`config.mk`:
```
export PLATFORM = asap7
export DESIGN_NAME = led_pattern_seq_flat
export DESIGN_NICKNAME = d
export VERILOG_FILES = /design/src/rtl/led_pattern_seq_if.sv /design/src/rtl/led_pattern_seq.sv /design/src/flat_wrapper.sv
export SDC_FILE = /design/constraint.sdc
export NUM_CORES = 1
export LEC_CHECK = 0
export BUFFER_PORTS_ARGS = -buffer_cell BUFx2_ASAP7_75t_R
export CORE_ASPECT_RATIO = 0.75
export CORE_MARGIN = 3
export CORE_UTILIZATION = 40
export CORNER = WC
export CTS_BUF_LIST = BUFx4_ASAP7_75t_R
export DETAILED_ROUTE_END_ITERATION = 10
export PLACE_DENSITY = 0.57
export SYNTH_ARGS = -nofsm -noshare
export SYNTH_HDL_FRONTEND = slang
export SYNTH_SLANG_ARGS = --single-unit
```
`constraint.sdc`:
```
# times in ps, capacitances in fF
create_clock -name clk -period 447 [get_ports clk]
set_input_delay 22.35 -clock clk [delete_from_list [all_inputs] [get_ports clk]]
set_output_delay 22.35 -clock clk [all_outputs]
set_load 0.5 [all_outputs]
```
`src/rtl/led_pattern_seq_if.sv`:
```
// Control and LED bus for led_pattern_seq.
//   tick_in : slow divider toggle, asynchronous to clk
//   run     : 1 enables the sequence, 0 forces the LEDs off
//   mode    : 0 SHIFT, 1 BOUNCE, 2 BLINK, 3 COUNT
//   leds    : registered LED pattern
//   step    : one-cycle pulse, high in the cycle leds holds a new step value
//   wrap    : one-cycle pulse with step when the pattern completes a period
interface led_pattern_seq_if #(
    parameter int unsigned WIDTH = 8
) ();
    logic             tick_in;
    logic             run;
    logic [1:0]       mode;
    logic [WIDTH-1:0] leds;
    logic             step;
    logic             wrap;

    // Controller side: drives the controls and observes the LED bank.
    modport master (
        output tick_in,
        output run,
        output mode,
        input  leds,
        input  step,
        input  wrap
    );

    // Sequencer side.
    modport slave (
        input  tick_in,
        input  run,
        input  mode,
        output leds,
        output step,
        output wrap
    );
endinterface

```
`src/rtl/led_pattern_seq.sv`:
```
// LED pattern sequencer driven by the slow clock-divider toggle.
// Each synchronised edge of tick_in is one step; on every step the pattern advances
// in SHIFT, BOUNCE, BLINK or COUNT mode.
//   clk   : system clock, all logic on posedge
//   rst_n : asynchronous active-low reset
//   bus   : led_pattern_seq_if slave (tick_in, run, mode in; leds, step, wrap out)
module led_pattern_seq #(
    parameter int unsigned WIDTH       = 8,
    parameter int unsigned SYNC_STAGES = 2,
    parameter int unsigned EDGE_MODE   = 0
) (
    input  logic             clk,
    input  logic             rst_n,
    led_pattern_seq_if.slave bus
);

    typedef enum logic [1:0] {
        StIdle,
        StLoad,
        StRun
    } state_e;

    localparam logic [1:0] ModeShift  = 2'd0;
    localparam logic [1:0] ModeBounce = 2'd1;
    localparam logic [1:0] ModeBlink  = 2'd2;
    localparam logic [1:0] ModeCount  = 2'd3;

    localparam logic DirLeft  = 1'b0;
    localparam logic DirRight = 1'b1;

    localparam logic [WIDTH-1:0] One = {{(WIDTH-1){1'b0}}, 1'b1};

    state_e                 r_state, w_state_d;
    logic [SYNC_STAGES-1:0] r_sync;
    logic                   r_prev;
    logic                   w_edge;
    logic [1:0]             r_mode_q, w_mode_q_d;
    logic                   r_dir, w_dir_d;
    logic [WIDTH-1:0]       r_leds, w_leds_d;
    logic                   r_step, w_step_d;
    logic                   r_wrap, w_wrap_d;

    // Synchroniser plus previous-value flop for edge detection.
    always_ff @(posedge clk or negedge rst_n) begin
        if (!rst_n) begin
            r_sync <= '0;
            r_prev <= 1'b0;
        end else begin
            r_sync <= {r_sync[SYNC_STAGES-2:0], bus.tick_in};
            r_prev <= r_sync[SYNC_STAGES-1];
        end
    end

    assign w_edge = (EDGE_MODE == 1) ? (r_sync[SYNC_STAGES-1] & ~r_prev)
                                     : (r_sync[SYNC_STAGES-1] ^ r_prev);

    // State and datapath registers.
    always_ff @(posedge clk or negedge rst_n) begin
        if (!rst_n) begin
            r_state  <= StIdle;
            r_mode_q <= 2'd0;
            r_dir    <= DirLeft;
            r_leds   <= '0;
            r_step   <= 1'b0;
            r_wrap   <= 1'b0;
        end else begin
            r_state  <= w_state_d;
            r_mode_q <= w_mode_q_d;
            r_dir    <= w_dir_d;
            r_leds   <= w_leds_d;
            r_step   <= w_step_d;
            r_wrap   <= w_wrap_d;
        end
    end

    // Next-state logic.
    always_comb begin
        w_state_d = r_state;
        unique case (r_state)
            StIdle:  if (bus.run) w_state_d = StLoad;
            StLoad:  w_state_d = StRun;
            StRun: begin
                if (!bus.run) begin
                    w_state_d = StIdle;
                end else if (bus.mode != r_mode_q) begin
                    w_state_d = StLoad;
                end
            end
            default: w_state_d = StIdle;
        endcase
    end

    // Pattern datapath. run/mode checks in RUN take priority, so a same-cycle edge is dropped.
    always_comb begin
        w_leds_d   = r_leds;
        w_dir_d    = r_dir;
        w_mode_q_d = r_mode_q;
        w_step_d   = 1'b0;
        w_wrap_d   = 1'b0;
        unique case (r_state)
            StIdle: w_leds_d = '0;
            StLoad: begin
                w_mode_q_d = bus.mode;
                w_dir_d    = DirLeft;
                unique case (bus.mode)
                    ModeShift:  w_leds_d = One;
                    ModeBounce: w_leds_d = One;
                    ModeBlink:  w_leds_d = '1;
                    ModeCount:  w_leds_d = '0;
                    default:    w_leds_d = '0;
                endcase
            end
            StRun: begin
                if (!bus.run) begin
                    w_leds_d = '0;
                end else if ((bus.mode == r_mode_q) && w_edge) begin
                    w_step_d = 1'b1;
                    unique case (r_mode_q)
                        ModeShift: begin
                            w_leds_d = {r_leds[WIDTH-2:0], r_leds[WIDTH-1]};
                            w_wrap_d = r_leds[WIDTH-1];
                        end
                        ModeBounce: begin
                            if (r_dir == DirLeft) begin
                                w_leds_d = {r_leds[WIDTH-2:0], 1'b0};
                                // Turn around on the step that lands on the top bit.
                                if (r_leds[WIDTH-2]) w_dir_d = DirRight;
                            end else begin
                                w_leds_d = {1'b0, r_leds[WIDTH-1:1]};
                                if (r_leds[1]) begin
                                    w_dir_d  = DirLeft;
                                    w_wrap_d = 1'b1;
                                end
                            end
                        end
                        ModeBlink: begin
                            w_leds_d = ~r_leds;
                            w_wrap_d = (r_leds == '0);
                        end
                        ModeCount: begin
                            w_leds_d = r_leds + One;
                            w_wrap_d = &r_leds;
                        end
                        default: w_leds_d = r_leds;
                    endcase
                end
            end
            default: w_leds_d = '0;
        endcase
    end

    assign bus.leds = r_leds;
    assign bus.step = r_step;
    assign bus.wrap = r_wrap;

endmodule

```
`src/flat_wrapper.sv`:
```
// flat-port wrapper written by rule: the top's interface ports become plain ports
module led_pattern_seq_flat 
#(
    parameter int unsigned WIDTH       = 8,
    parameter int unsigned SYNC_STAGES = 2,
    parameter int unsigned EDGE_MODE   = 0
)
  (clk, rst_n, bus_tick_in, bus_run, bus_mode, bus_leds, bus_step, bus_wrap);
  led_pattern_seq_if #(.WIDTH(WIDTH)) bus_i ();
  input  logic clk;
  input  logic rst_n;
  input wire logic [$bits(bus_i.tick_in)-1:0] bus_tick_in;
  input wire logic [$bits(bus_i.run)-1:0] bus_run;
  input wire logic [$bits(bus_i.mode)-1:0] bus_mode;
  output wire logic [$bits(bus_i.leds)-1:0] bus_leds;
  output wire logic [$bits(bus_i.step)-1:0] bus_step;
  output wire logic [$bits(bus_i.wrap)-1:0] bus_wrap;
  assign bus_i.tick_in = bus_tick_in;
  assign bus_i.run = bus_run;
  assign bus_i.mode = bus_mode;
  assign bus_leds = bus_i.leds;
  assign bus_step = bus_i.step;
  assign bus_wrap = bus_i.wrap;
  led_pattern_seq #(.WIDTH(WIDTH), .SYNC_STAGES(SYNC_STAGES), .EDGE_MODE(EDGE_MODE)) u_core (.clk(clk), .rst_n(rst_n), .bus(bus_i));
endmodule
```
Word level (Yosys, flattened, before mapping)
Index checks and enable logic that the tools add are counted.
{"block": "word_totals", "regBits": 18, "latchBits": 0, "ram_bits": 0, "romBits": 0, "in_bits": 6, "output_inout_bits": 10, "elab_cells": 63, "n_memories": 0}
{"block": "classes", "addsub": 1, "n_mul": 0, "div_mod_pow": 0, "magnitude_cmp": 0, "eq_ne": 16, "n_shift": 0, "n_mux": 26, "bitwise": 2, "reduce_logical": 10}
{"op": "8-bit one-hot mux with 4 select lines", "count": 1}
{"op": "8-bit two-way mux", "count": 3}
{"op": "8-bit one-hot mux with 3 select lines", "count": 1}
{"op": "8-bit one-hot mux with 2 select lines", "count": 1}
{"op": "1-bit two-way mux", "count": 14}
{"op": "2-bit equality test (second input constant)", "count": 5}
{"op": "8-bit by 1-bit adder with 8-bit output (second input constant)", "count": 1}
{"op": "8-bit logical NOT", "count": 1}
{"op": "8-bit NOT", "count": 1}
{"op": "8-bit AND reduction", "count": 1}
{"op": "2-bit by 1-bit equality test with 1-bit output (second input constant)", "count": 3}
{"op": "2-bit logical NOT", "count": 3}
{"op": "2-bit two-way mux", "count": 3}
{"op": "3-bit by 2-bit != test with 1-bit output (second input constant)", "count": 2}
{"op": "2-bit one-hot mux with 3 select lines", "count": 1}
{"op": "2-bit by 1-bit != test with 1-bit output (second input constant)", "count": 2}
{"op": "2-bit != test (second input constant)", "count": 2}
{"op": "1-bit one-hot mux with 4 select lines", "count": 1}
{"op": "4-bit AND reduction", "count": 1}
{"op": "2-bit equality test", "count": 1}
{"op": "2-bit != test", "count": 1}
{"op": "1-bit one-hot mux with 2 select lines", "count": 1}
{"op": "2-bit AND reduction", "count": 1}
{"op": "2-bit nonzero test", "count": 1}
{"op": "3 further kinds", "count": 3}

Depth between registers and ports, before layout
Gate-level depths: netlist of the first run.
{"block": "depth", "ltp_word": 6, "mapped_depth": 7, "depth_no_buf": 5}

Least setup slack after synthesis of the first run
No wires, ideal clock.
{"block": "synth_timing", "path_kind": "register to register", "startpoint": "reg u_core.r_leds[2], in the netlist u_core.bus.leds[2]", "endpoint": "reg u_core.r_leds[5], in the netlist u_core.bus.leds[5]", "setup_ps": 14.1, "arrival_ps": 368.4, "required_ps": 432.9, "setup_slack_ps": 64.6, "path_stages_with_launch": 7, "path_buffers": 1, "synth_period_minus_slack_ps": 382.4, "cell_sequence": "DFFASRHQNx1 -> BUFx4f -> OR4x1 -> OA211x2 -> AO21x1 -> AND3x1 -> OA33x2"}
{"block": "synth_via", "elab_chain_len": 5}
{"item": "start: declaration", "line": "led_pattern_seq.sv:39", "rtl": "logic [WIDTH-1:0] r_leds, w_leds_d;"}
{"item": "start signal: assignment", "line": "led_pattern_seq.sv:70", "rtl": "r_leds <= w_leds_d;"}
{"item": "8-bit by 1-bit adder with 8-bit output", "line": "led_pattern_seq.sv:141", "rtl": "w_leds_d = r_leds + One;"}
{"item": "8-bit one-hot mux with 4 select lines", "line": "led_pattern_seq.sv:118", "rtl": "unique case (r_mode_q)"}
{"item": "8-bit two-way mux", "line": "led_pattern_seq.sv:116", "rtl": "end else if ((bus.mode == r_mode_q) && w_edge) begin"}
{"item": "8-bit two-way mux", "line": "led_pattern_seq.sv:114", "rtl": "if (!bus.run) begin"}
{"item": "8-bit one-hot mux with 2 select lines", "line": "led_pattern_seq.sv:100", "rtl": "unique case (r_state)"}
No other way between the ends. The select of a mux whose other input is x is not followed.
A chain may end at the register's enable or synchronous reset.

Worst setup path in the final report of the first run
{"block": "layout_timing", "startpoint": "reg u_core.r_state[0]", "endpoint": "reg u_core.r_leds[7], in the netlist u_core.bus.leds[7]"}
{"block": "layout_via", "elab_chain_len": 2, "word_cells_on_any_way": 4, "cone_classes": "3 x eq/ne; 1 x mux"}
{"item": "start: declaration", "line": "led_pattern_seq.sv:33", "rtl": "state_e r_state, w_state_d;"}
{"item": "start signal: assignment", "line": "led_pattern_seq.sv:60", "rtl": "r_state <= StIdle;"}
{"item": "start signal: assignment", "line": "led_pattern_seq.sv:67", "rtl": "r_state <= w_state_d;"}
{"item": "2-bit equality test or 2-bit by 1-bit equality test with 1-bit output (tied branches)", "line": "led_pattern_seq.sv:100"}
{"item": "8-bit one-hot mux with 2 select lines or 3-bit by 2-bit != test with 1-bit output (tied branches)"}
Parallel ways exist; a longest one is shown, timed or not.

==> results of run 1 <==
-- worst paths after layout --
path | endpoint | from
hold reg to reg | u_core.r_sync[1]$_DFF_PN0_ | u_core.r_sync[0]$_DFF_PN0_
max in group asynchronous | u_core.r_state[0]$_DFFE_PN0P_ | rst_n
hold / removal | u_core.r_state[0]$_DFFE_PN0P_ | bus_run
setup reg to reg | u_core.bus.leds[7]$_DFFE_PN0P_ | u_core.r_state[0]$_DFFE_PN0P_
setup / recovery | u_core.bus.leds[7]$_DFFE_PN0P_ | u_core.r_state[0]$_DFFE_PN0P_
min in group asynchronous | u_core.r_mode_q[1]$_DFFE_PN0P_ | rst_n
-- cells by family after synthesis --
family,after synthesis
buf+inv,33
compound gates,48
simple gates,49
other cells,1
flops,18
xor+xnor,5
-- power breakdown --
part / switching (uW) / total (uW) / internal (uW)
registers: 12.8 / 55.3 / 42.4
clock network: 11.2 / 20.7 / 9.51
logic: 59.7 / 118 / 58.4
total: 83.7 / 194 / 110
-- placed cells by master, fill, tap and decap left out --
master / count
OA211x2: 3
OA33x2: 1
AOI21x1: 3
AO21x1: 14
OR2x2: 3
INVx1: 20
XNOR2x1: 1
AO32x1: 3
OR4x1: 3
AND2x2: 7
OR3x1: 9
BUFx4: 3
TIEHIx1: 18
NOR2x1: 9
AO221x1: 2
AOI211x1: 1
BUFx2: 31
NAND2x1: 5
XOR2x2: 1
DFFASRHQNx1: 18
OAI21x1: 5
OA21x2: 12
AOI22x1: 3
AND4x1: 4
AND5x1: 1
AND3x1: 8
XNOR2x2: 1
XOR2x1: 2
AOI221x1: 1
-- layout make-up --
type / instances / area [sq um] / share of cell area [%]
Sequential cell: 18 / 6.82 / 29.8
Multi-Input combinational cell: 102 / 10.6 / 46.3
Tap cell: 42 / 1.22 / 5.35
Timing Repair Buffer: 31 / 2.26 / 9.88
Tie cell: 18 / 0.787 / 3.44
Clock buffer: 3 / 0.306 / 1.34
Inverter: 20 / 0.875 / 3.82
-- timing repair --
action | 4_1_cts | 5_1_grt
gates resized for setup | 0 | 0
hold endpoints to repair | 21 | 0
hold buffers | 7 | 0
-- state kept, by name, indices dropped and copies added, names as in the netlist --
signal           cells
u_core.bus.leds      8
u_core.r_state       2
u_core.bus.step      1
u_core.r_mode_q      2
u_core.r_prev        1
u_core.r_sync        2
u_core.bus.wrap      1
u_core.r_dir         1
-- metrics by stage --
stage               instances  instance area (sq um)  setup slack [ps]
floorplan                 171                   20.3              64.6
global placement          224                   22.1              57.0
detailed placement        224                   22.1              49.9
CTS                       234                   22.9              50.4
global route              234                   22.9              31.1
finish                    234                   22.9              45.6
-- metal layers --
layer / vias up / global-route usage (%) / wire length (um)
M4: 13 / 1.50 / 47
M5: 0 / 0.770 / 15
M6: 0 / 0 / 0
M7: - / 0 / 0
M3: 93 / 5.60 / 203
M1: 584 / - / -
M2: 813 / 8.05 / 184
-- worst reg2reg max path, stage by stage (launching register included) --
cell and delay [ps]:
DFFASRHQNx1 114, NAND2x1 48, OR2x2 72, OA21x2 67
AND5x1 70, AOI221x1 23
==> results_dict.tcl, run 1 <==
set metrics [dict create \
    outcome "completed" \
    dr_total_vias 1503 \
    rows 21 \
    synth_seq_area_share_pct 34.8 \
    die_x_um 14.1 \
    ant_nets 0 \
    track_usage_pct 3.26 \
    fin_skew_ps 3.41 \
    cp.required_ps 512 \
    slowest_delay_ps 114 \
    cts.reportedPaths.clkPinSlew_ps 30 \
    synthSimpleGateAreaFrac_pct 22.6 \
    drc 0 \
    drt-total-wl_um 451 \
    wl_per_cell_um 1.93 \
    critPathMaxFanout 12 \
    path_cells "NAND2x1, OR2x2, OA21x2, AND5x1, AOI221x1" \
    crit_path_end_kind "flop" \
    ys.flop_type "DFFASRHQNx1" \
    synthAdderAreaFrac_pct 0 \
    yosysTopAreaCell "DFFASRHQNx1" \
    place_hpwl_um 338 \
    grt_pass1_wl_um 722 \
    first_global_vias 1330 \
    final_util_pct 50.1 \
    cp_top_family "simple AND/OR/NAND/NOR gates" \
    gp_congestion 0.553 \
    num-fill-cells 265 \
    critPathBufInv 0 \
    path_class "reg2reg" \
    max_cap_viol_count 0 \
    clk_latency_ps 73 \
    initial_core_util_pct 42.9 \
    fin_crit_ps 401 \
    holdWs_ps 9.53 \
    area_growth_pct 16.8 \
    reg2reg_setup_slack_ps 46 \
    cts_setup_buffers 0 \
    core_area_sq_um 45.6 \
    syn_avg_cell_area_sq_um 0.127 \
    antenna_cells 0 \
    leakagePower_uw 0.234 \
    vias_per_cell 6.42 \
    layout-drive-gt1-share_pct 32.3 \
    fin_crit_sh_pct 89.8 \
    cts_buffer_depth 2 \
    die_area_sq_um 170 \
    min_path_type "in2reg" \
    p_total_uw 194 \
    worst_setup_path_start_kind "flop" \
    ys_types 31 \
    final.setup.tns_ps 0 \
    ir_worst_vdd_mv 2.80 \
    htreeDepth 1 \
    r2r_cells 5 \
    p_per_area_nw_per_um2 8490 \
    cp_num_cells 5 \
    synth_area_leaders "DFFASRHQNx1 35%, AO21x1 6.3%, OA21x2 6.3%, INVx1 4.5%, NOR2x1 4.0%" \
    slew_viol_final 0 \
    setup_viol 0 \
    hold_viol_final 0 \
    ys_seq_elements 18 \
    numPortBuffers 15 \
    clkSinkCount 18 \
    synth-compound-area-share_pct 27.3 \
    yosys_warnings 1 \
    ys_top_cells_by_count "20 x INVx1, 18 x DFFASRHQNx1, 14 x AO21x1" \
    cts_made_buffers 3 \
    timing.fmax_mhz 2490 \
    yosys.area.top_type_share_pct 34.8 \
    drt-initial-drc-count 39 \
    cp.arrival_ps 466 \
    pin_count 16 \
    die_h_um 12.1 \
    synth_async_sr_flop_share_pct 100 \
    max_slew.worst_pin.slew_ps 125 \
    relSlewSlack_pct 60.9 \
    synth_xor_area_share_pct 4.32 \
    grt_overflow 0 \
    synth_comb_area_leader "compound AO/OA/AOI/OAI gates" \
    grt_max_degree 19 \
    synth_area_sq_um 19.6 \
    clock-root-buffer "BUFx4" \
    tritoncts "built" \
    rsz0062_at_grt "no" \
    synth.most_common_cell "INVx1" \
    synthCells 154 \
    firstDrtPassIters 3 \
    holdPathStages 4 \
    final_nets 200 \
    cp_slowest_cell "DFFASRHQNx1" \
]
No activity file was read; power rests on OpenSTA's default activity.
==> run 2: changes to the inputs <==
PLACE_DENSITY = unset   (was 0.57)
PLACE_DENSITY_LB_ADDON = 0.25   (was unset)
==> run 2 against run 1 <==
Compared with the run above:
- combinational power hardly changed
- via count up 4.4%
- worst setup slack improved by 6.8 ps
==> results_dict.tcl, run 2 (same netlist as run 1, synthesis figures left out) <==
set metrics [dict create \
    final_nets 201 \
    ir_worst_vdd_mv 2.25 \
    timing.fmax_mhz 2530 \
    drt-total-wl_um 441 \
    r2r-start "u_core.r_state[0]$_DFFE_PN0P_" \
    outcome "completed" \
    dr_total_vias 1569 \
    max_slew.worst_pin.slew_ps 124 \
    die_area_sq_um 170 \
    path_class "reg2reg" \
    pre_cts_ws_ps 58.7 \
    min_path_type "in2async" \
    slew_viol_final 0 \
    firstDrtPassIters 2 \
    core_area_sq_um 45.6 \
    pin_count 16 \
    final_common_cell "BUFx2" \
    p_per_area_nw_per_um2 8520 \
    seq_power_share_pct 28.0 \
    final.setup.tns_ps 0 \
    fin_crit_sh_pct 88.3 \
    critPathLaunch "u_core.r_state[0]$_DFFE_PN0P_" \
    cts_buffer_depth 2 \
    cts_made_buffers 3 \
    vias_per_cell 6.68 \
    gp_congestion 0.545 \
    p_total_uw 196 \
    switching_power_uw 84.2 \
    area_growth_pct 17.2 \
    rsz0062_at_grt "no" \
    place_hpwl_um 343 \
    tritoncts "built" \
    track_usage_pct 3.11 \
    largest_register_ffs 8 \
    rows 21 \
    grt_pass1_wl_um 694 \
    die_x_um 14.1 \
    wl_m4_um 51 \
    initial_core_util_pct 42.9 \
    clk_latency_ps 74 \
    regArea_sq_um 6.82 \
    worst_setup_path_start_kind "flop" \
    wl_m3_um 200 \
    grt_overflow 0 \
    relSlewSlack_pct 61.1 \
    leakagePower_uw 0.235 \
    layout_common_cells "32 x BUFx2, 20 x INVx1, 18 x DFFASRHQNx1, 18 x TIEHIx1, 14 x AO21x1" \
    setup_viol 0 \
    critPathMaxFanout 12 \
    cp_top_family "simple AND/OR/NAND/NOR gates" \
    htreeDepth 1 \
    r2r_cells 5 \
    cp_slowest_cell "DFFASRHQNx1" \
    ant_nets 0 \
    multiInputGateArea_sq_um 10.6 \
    reg2reg_to "u_core.bus.leds[7]$_DFFE_PN0P_" \
    grt_max_degree 19 \
    path_cells "NAND2x1, OR2x2, OA21x2, AND5x1, AOI221x1" \
    cts.reportedPaths.clkPinSlew_ps 31 \
    die_h_um 12.1 \
    fin_crit_ps 395 \
    setup_slack_ps 52.4 \
    numPortBuffers 15 \
    num-fill-cells 262 \
    power_frac_comb_pct 61.3 \
    antenna_cells 0 \
    clkSinkCount 18 \
    first_global_vias 1391 \
    swShare_pct 43.1 \
    max_cap_viol_count 0 \
    fin_skew_ps 3.94 \
    clkPwrFrac_pct 10.7 \
    internal_power_uw 111 \
    critPathBufInv 0 \
    slowest_delay_ps 113 \
    cp.required_ps 510 \
    drc 0 \
    crit_path_end_kind "flop" \
    cp_num_cells 5 \
    layout-drive-gt1-share_pct 32.6 \
    drt-initial-drc-count 82 \
    cp.arrival_ps 458 \
    wl_m2_um 175 \
    clock-root-buffer "BUFx4" \
    crit_path_end "u_core.bus.leds[7]$_DFFE_PN0P_" \
    reg2reg_setup_slack_ps 52 \
    wl_per_cell_um 1.88 \
    hold_viol_final 0 \
]
[run 2: changes by cell type in the layout (fill, tap and decap cells not counted)]
cell | previous run | this run
BUFx2 | 31 | 32
[run 2: final cells by class]
class / instances / area share (%)
Inverter: 20 / 3.81
Timing Repair Buffer: 32 / 10.2
Tap cell: 42 / 5.34
Tie cell: 18 / 3.43
Sequential cell: 18 / 29.7
Multi-Input combinational cell: 102 / 46.2
Clock buffer: 3 / 1.33
[run 2: per-stage QoR]
step / instance area, sq um / utilization (%) / hold WS [ps] / instances
after floorplan: 20.3 / - / -5.90 / 171
after global placement: 22.1 / 48.5 / 29.5 / 225
after detailed placement: 22.1 / 48.5 / 29.6 / 225
after CTS: 22.9 / 50.3 / 7.02 / 235
after global routing: 22.9 / 50.3 / 9.06 / 235
final: 22.9 / 50.3 / 5.02 / 235
[run 2: what timing repair did]
| item | in CTS | in global routing |
|---|---|---|
| resized for setup | 0 | 0 |
| hold endpoints to repair | 21 | 0 |
| hold buffers | 7 | 0 |
| setup buffers | 0 | 0 |
| setup endpoints to repair | 0 | 0 |
[run 2: tightest hold or removal path: stages]
cell   delay (ps)
BUFx2          19
BUFx2          22
BUFx2          65
[run 2: worst min-delay path by stage]
stage | from | slack (ps) | end | cells after the start
floorplan | rst_n | -6 | u_core.bus.leds[0]$_DFFE_PN0P_ | 0
CTS | rst_n | 7 | u_core.bus.wrap$_DFF_PN0_ | 3
detailed placement | bus_tick_in | 30 | u_core.r_sync[0]$_DFF_PN0_ | 1
global placement | bus_tick_in | 29 | u_core.r_sync[0]$_DFF_PN0_ | 1
finish | rst_n | 5 | u_core.bus.wrap$_DFF_PN0_ | 3
global route | bus_mode[0] | 9 | u_core.r_mode_q[0]$_DFFE_PN0P_ | 3
[run 2: layer usage]
layer / GRT usage [%] / vias up / part of all wire (%)
M3: 5.35 / 105 / 45
M6: 0 / 0 / 0
M4: 1.69 / 17 / 12
M1: - / 587 / -
M7: 0 / - / 0
M2: 7.43 / 860 / 40
M5: 0.747 / 0 / 2.9
[run 2: power by group through the flow]
| stage | logic, uW | clock network, uW | registers, uW |
|---|---|---|---|
| global route | 126 | 22.2 | 55.7 |
| CTS | 120 | 21.7 | 54.6 |
| floorplan | 109 | 0 | 49.8 |
| finish | 120 | 21.0 | 54.7 |
| detailed placement | 119 | 0 | 55.4 |
| global placement | 119 | 0 | 55.2 |
==> run 3: changes to the inputs <==
ABC_AREA = 1   (was unset)
REMOVE_ABC_BUFFERS = 1   (was unset)
==> run 3 against run 2 <==
Compared with the run above:
- flip-flop and latch count unchanged
- total power decreased by 0.30%
- first-iteration DRC count decreased by 57%
==> results_dict.tcl, run 3 <==
set metrics [dict create \
    grt_overflow 0 \
    largest_register_ffs 8 \
    final.setup.tns_ps 0 \
    crit_path_end_kind "flop" \
    fin_skew_ps 4.29 \
    track_usage_pct 2.87 \
    timing.fmax_mhz 2460 \
    ys.flop_type "DFFASRHQNx1" \
    tritoncts "built" \
    num-fill-cells 246 \
    top_usage_layer "M2" \
    wl_per_cell_um 1.69 \
    firstDrtPassIters 4 \
    drc 0 \
    ys_seq_elements 18 \
    clkSinkCount 18 \
    numPortBuffers 15 \
    pre_cts_ws_ps 45.0 \
    synthCells 157 \
    grtUsagem3_pct 5.51 \
    first_global_vias 1373 \
    critPathMaxFanout 8 \
    syn_avg_cell_area_sq_um 0.129 \
    slew_viol_final 0 \
    outcome "completed" \
    ys_types 26 \
    holdWs_ps 3.24 \
    path_class "reg2reg" \
    cts_made_buffers 3 \
    layout-drive-gt1-share_pct 29.3 \
    post_cts_resized 0 \
    final_common_cell "BUFx2" \
    pin_count 16 \
    fin_crit_sh_pct 91.0 \
    clock-root-buffer "BUFx4" \
    ys_top_cells_by_count "19 x INVx1, 18 x DFFASRHQNx1, 14 x AO21x1, 14 x NAND2x1, 14 x NOR2x1" \
    cts.reportedPaths.clkPinSlew_ps 32 \
    max_cap_viol_count 0 \
    p_per_area_nw_per_um2 8240 \
    setup_viol 0 \
    ant_nets 0 \
    drt-total-wl_um 406 \
    yosys.area.top_type_share_pct 33.6 \
    synth.most_common_cell "INVx1" \
    cp.required_ps 492 \
    relSlewSlack_pct 55.1 \
    place_hpwl_um 335 \
    hold_viol_final 0 \
    ir_worst_vdd_mv 2.59 \
    use_m4_pct 1.22 \
    cts_buffer_depth 2 \
    final_nets 205 \
    synth_async_sr_flop_share_pct 100 \
    synth_area_sq_um 20.3 \
    leakagePower_uw 0.235 \
    min_path_type "in2async" \
    synth_area_leaders "DFFASRHQNx1 34%, OAI21x1 7.5%, AO21x1 6.0%, NAND2x1 6.0%, NOR2x1 6.0%" \
    die_h_um 12.2 \
    max_slew.worst_pin.slew_ps 144 \
    grtUsagem2_pct 6.68 \
    core_area_sq_um 46.2 \
    setup_slack_ps 40.3 \
    layout_common_cells "29 x BUFx2, 19 x INVx1, 18 x DFFASRHQNx1, 18 x TIEHIx1" \
    die_x_um 14.2 \
    rows 21 \
    yosysTopAreaCell "DFFASRHQNx1" \
    drt-initial-drc-count 35 \
    area_growth_pct 16.6 \
    synth_seq_area_share_pct 33.6 \
    rsz0062_at_grt "no" \
    p_total_uw 195 \
    initial_core_util_pct 43.9 \
    fin_crit_ps 407 \
    dr_total_vias 1464 \
    clk_latency_ps 74 \
    die_area_sq_um 173 \
    gp_congestion 0.535 \
    cts_setup_buffers 0 \
    grt_pass1_wl_um 655 \
    vias_per_cell 6.10 \
    worst_setup_path_start_kind "flop" \
    yosys_warnings 1 \
    antenna_cells 0 \
    cp.arrival_ps 452 \
    grt_max_degree 19 \
    htreeDepth 1 \
]
==> run 3: cell count changes after synthesis, sizes merged, moves of 4 or more <==
cell and delta:
NOR2 +6, AOI21 +4, AOI22 +5, OR3 -8, BUF -4, OAI21 +8
NAND2 +11
==> run 3: final timing paths <==
kind / slack (ps) / endpoint / depth (start not counted) / from
worst max-delay path: 40 / u_core.bus.leds[0]$_DFFE_PN0P_ / 7 / u_core.r_state[1]$_DFFE_PN0P_
min in group clk: 20 / u_core.r_mode_q[1]$_DFFE_PN0P_ / 4 / bus_mode[1]
worst max register to register: 40 / u_core.bus.leds[0]$_DFFE_PN0P_ / 7 / u_core.r_state[1]$_DFFE_PN0P_
worst min register to register: 70 / u_core.r_sync[1]$_DFF_PN0_ / 1 / u_core.r_sync[0]$_DFF_PN0_
max in group asynchronous: 411 / u_core.bus.leds[0]$_DFFE_PN0P_ / 3 / rst_n
worst min-delay path: 3 / u_core.r_sync[0]$_DFF_PN0_ / 3 / rst_n
==> run 3: layer usage <==
metal | vias up | wire [um]
M7 | - | 0
M6 | 0 | 0
M5 | 0 | 13
M4 | 13 | 33
M3 | 78 | 201
M2 | 795 | 157
M1 | 578 | -
==> run 3: layout make-up <==
cell class | count | area (sq um) | area share (%)
Clock buffer | 3 | 0.306 | 1.29
Clock inverter | 1 | 0.0583 | 0.246
Inverter | 22 | 1.01 | 4.25
Multi-Input combinational cell | 107 | 11.3 | 47.9
Sequential cell | 18 | 6.82 | 28.8
Tap cell | 42 | 1.22 | 5.18
Tie cell | 18 | 0.787 | 3.33
Timing Repair Buffer | 29 | 2.11 | 8.93
==> run 3: kinds of logic (layout without fill, tap and decap cells) <==
| logic type | Yosys count | in the layout | synth area share, % |
|---|---|---|---|
| other | 1 | 18 | 0.216 |
| and+or+nand+nor | 50 | 50 | 23.9 |
| xor gates and xnor gates | 3 | 3 | 2.51 |
| DFF | 18 | 18 | 33.6 |
| AOI/OAI and AO/OA | 54 | 54 | 29.5 |
| buffers and inverters | 31 | 55 | 10.3 |
==> run 3: worst max-delay path, stage by stage (launching register included) <==
cell,delay [ps]
DFFASRHQNx1,109
NOR2x1,38
NAND2x2,25
INVx1,51
BUFx2,67
AND2x4,45
NOR2x1,20
AOI22x1,21
==> run 3: timing repair <==
action | 4_1_cts | 5_1_grt
endpoints found under the setup margin | 0 | 0
hold buffers | 6 | 0
endpoints found under the hold margin | 20 | 0
==> run 3: where the power goes <==
group          leakage (uW)  internal [uW]  switching, uW  total, uW
Sequential           0.0382           41.6           10.7       52.3
Clock               0.00566           9.95           11.8       21.7
Combinational         0.192           51.0           69.7        121
==> run 3: stage by stage <==
| step | util (%) | area [sq um] | cells |
|---|---|---|---|
| after global routing | 51.2 | 23.7 | 240 |
| after detailed placement | 49.4 | 22.9 | 230 |
| after floorplan | - | 20.0 | 165 |
| after global placement | 49.4 | 22.9 | 230 |
| final | 51.2 | 23.7 | 240 |
| after CTS | 51.2 | 23.7 | 240 |
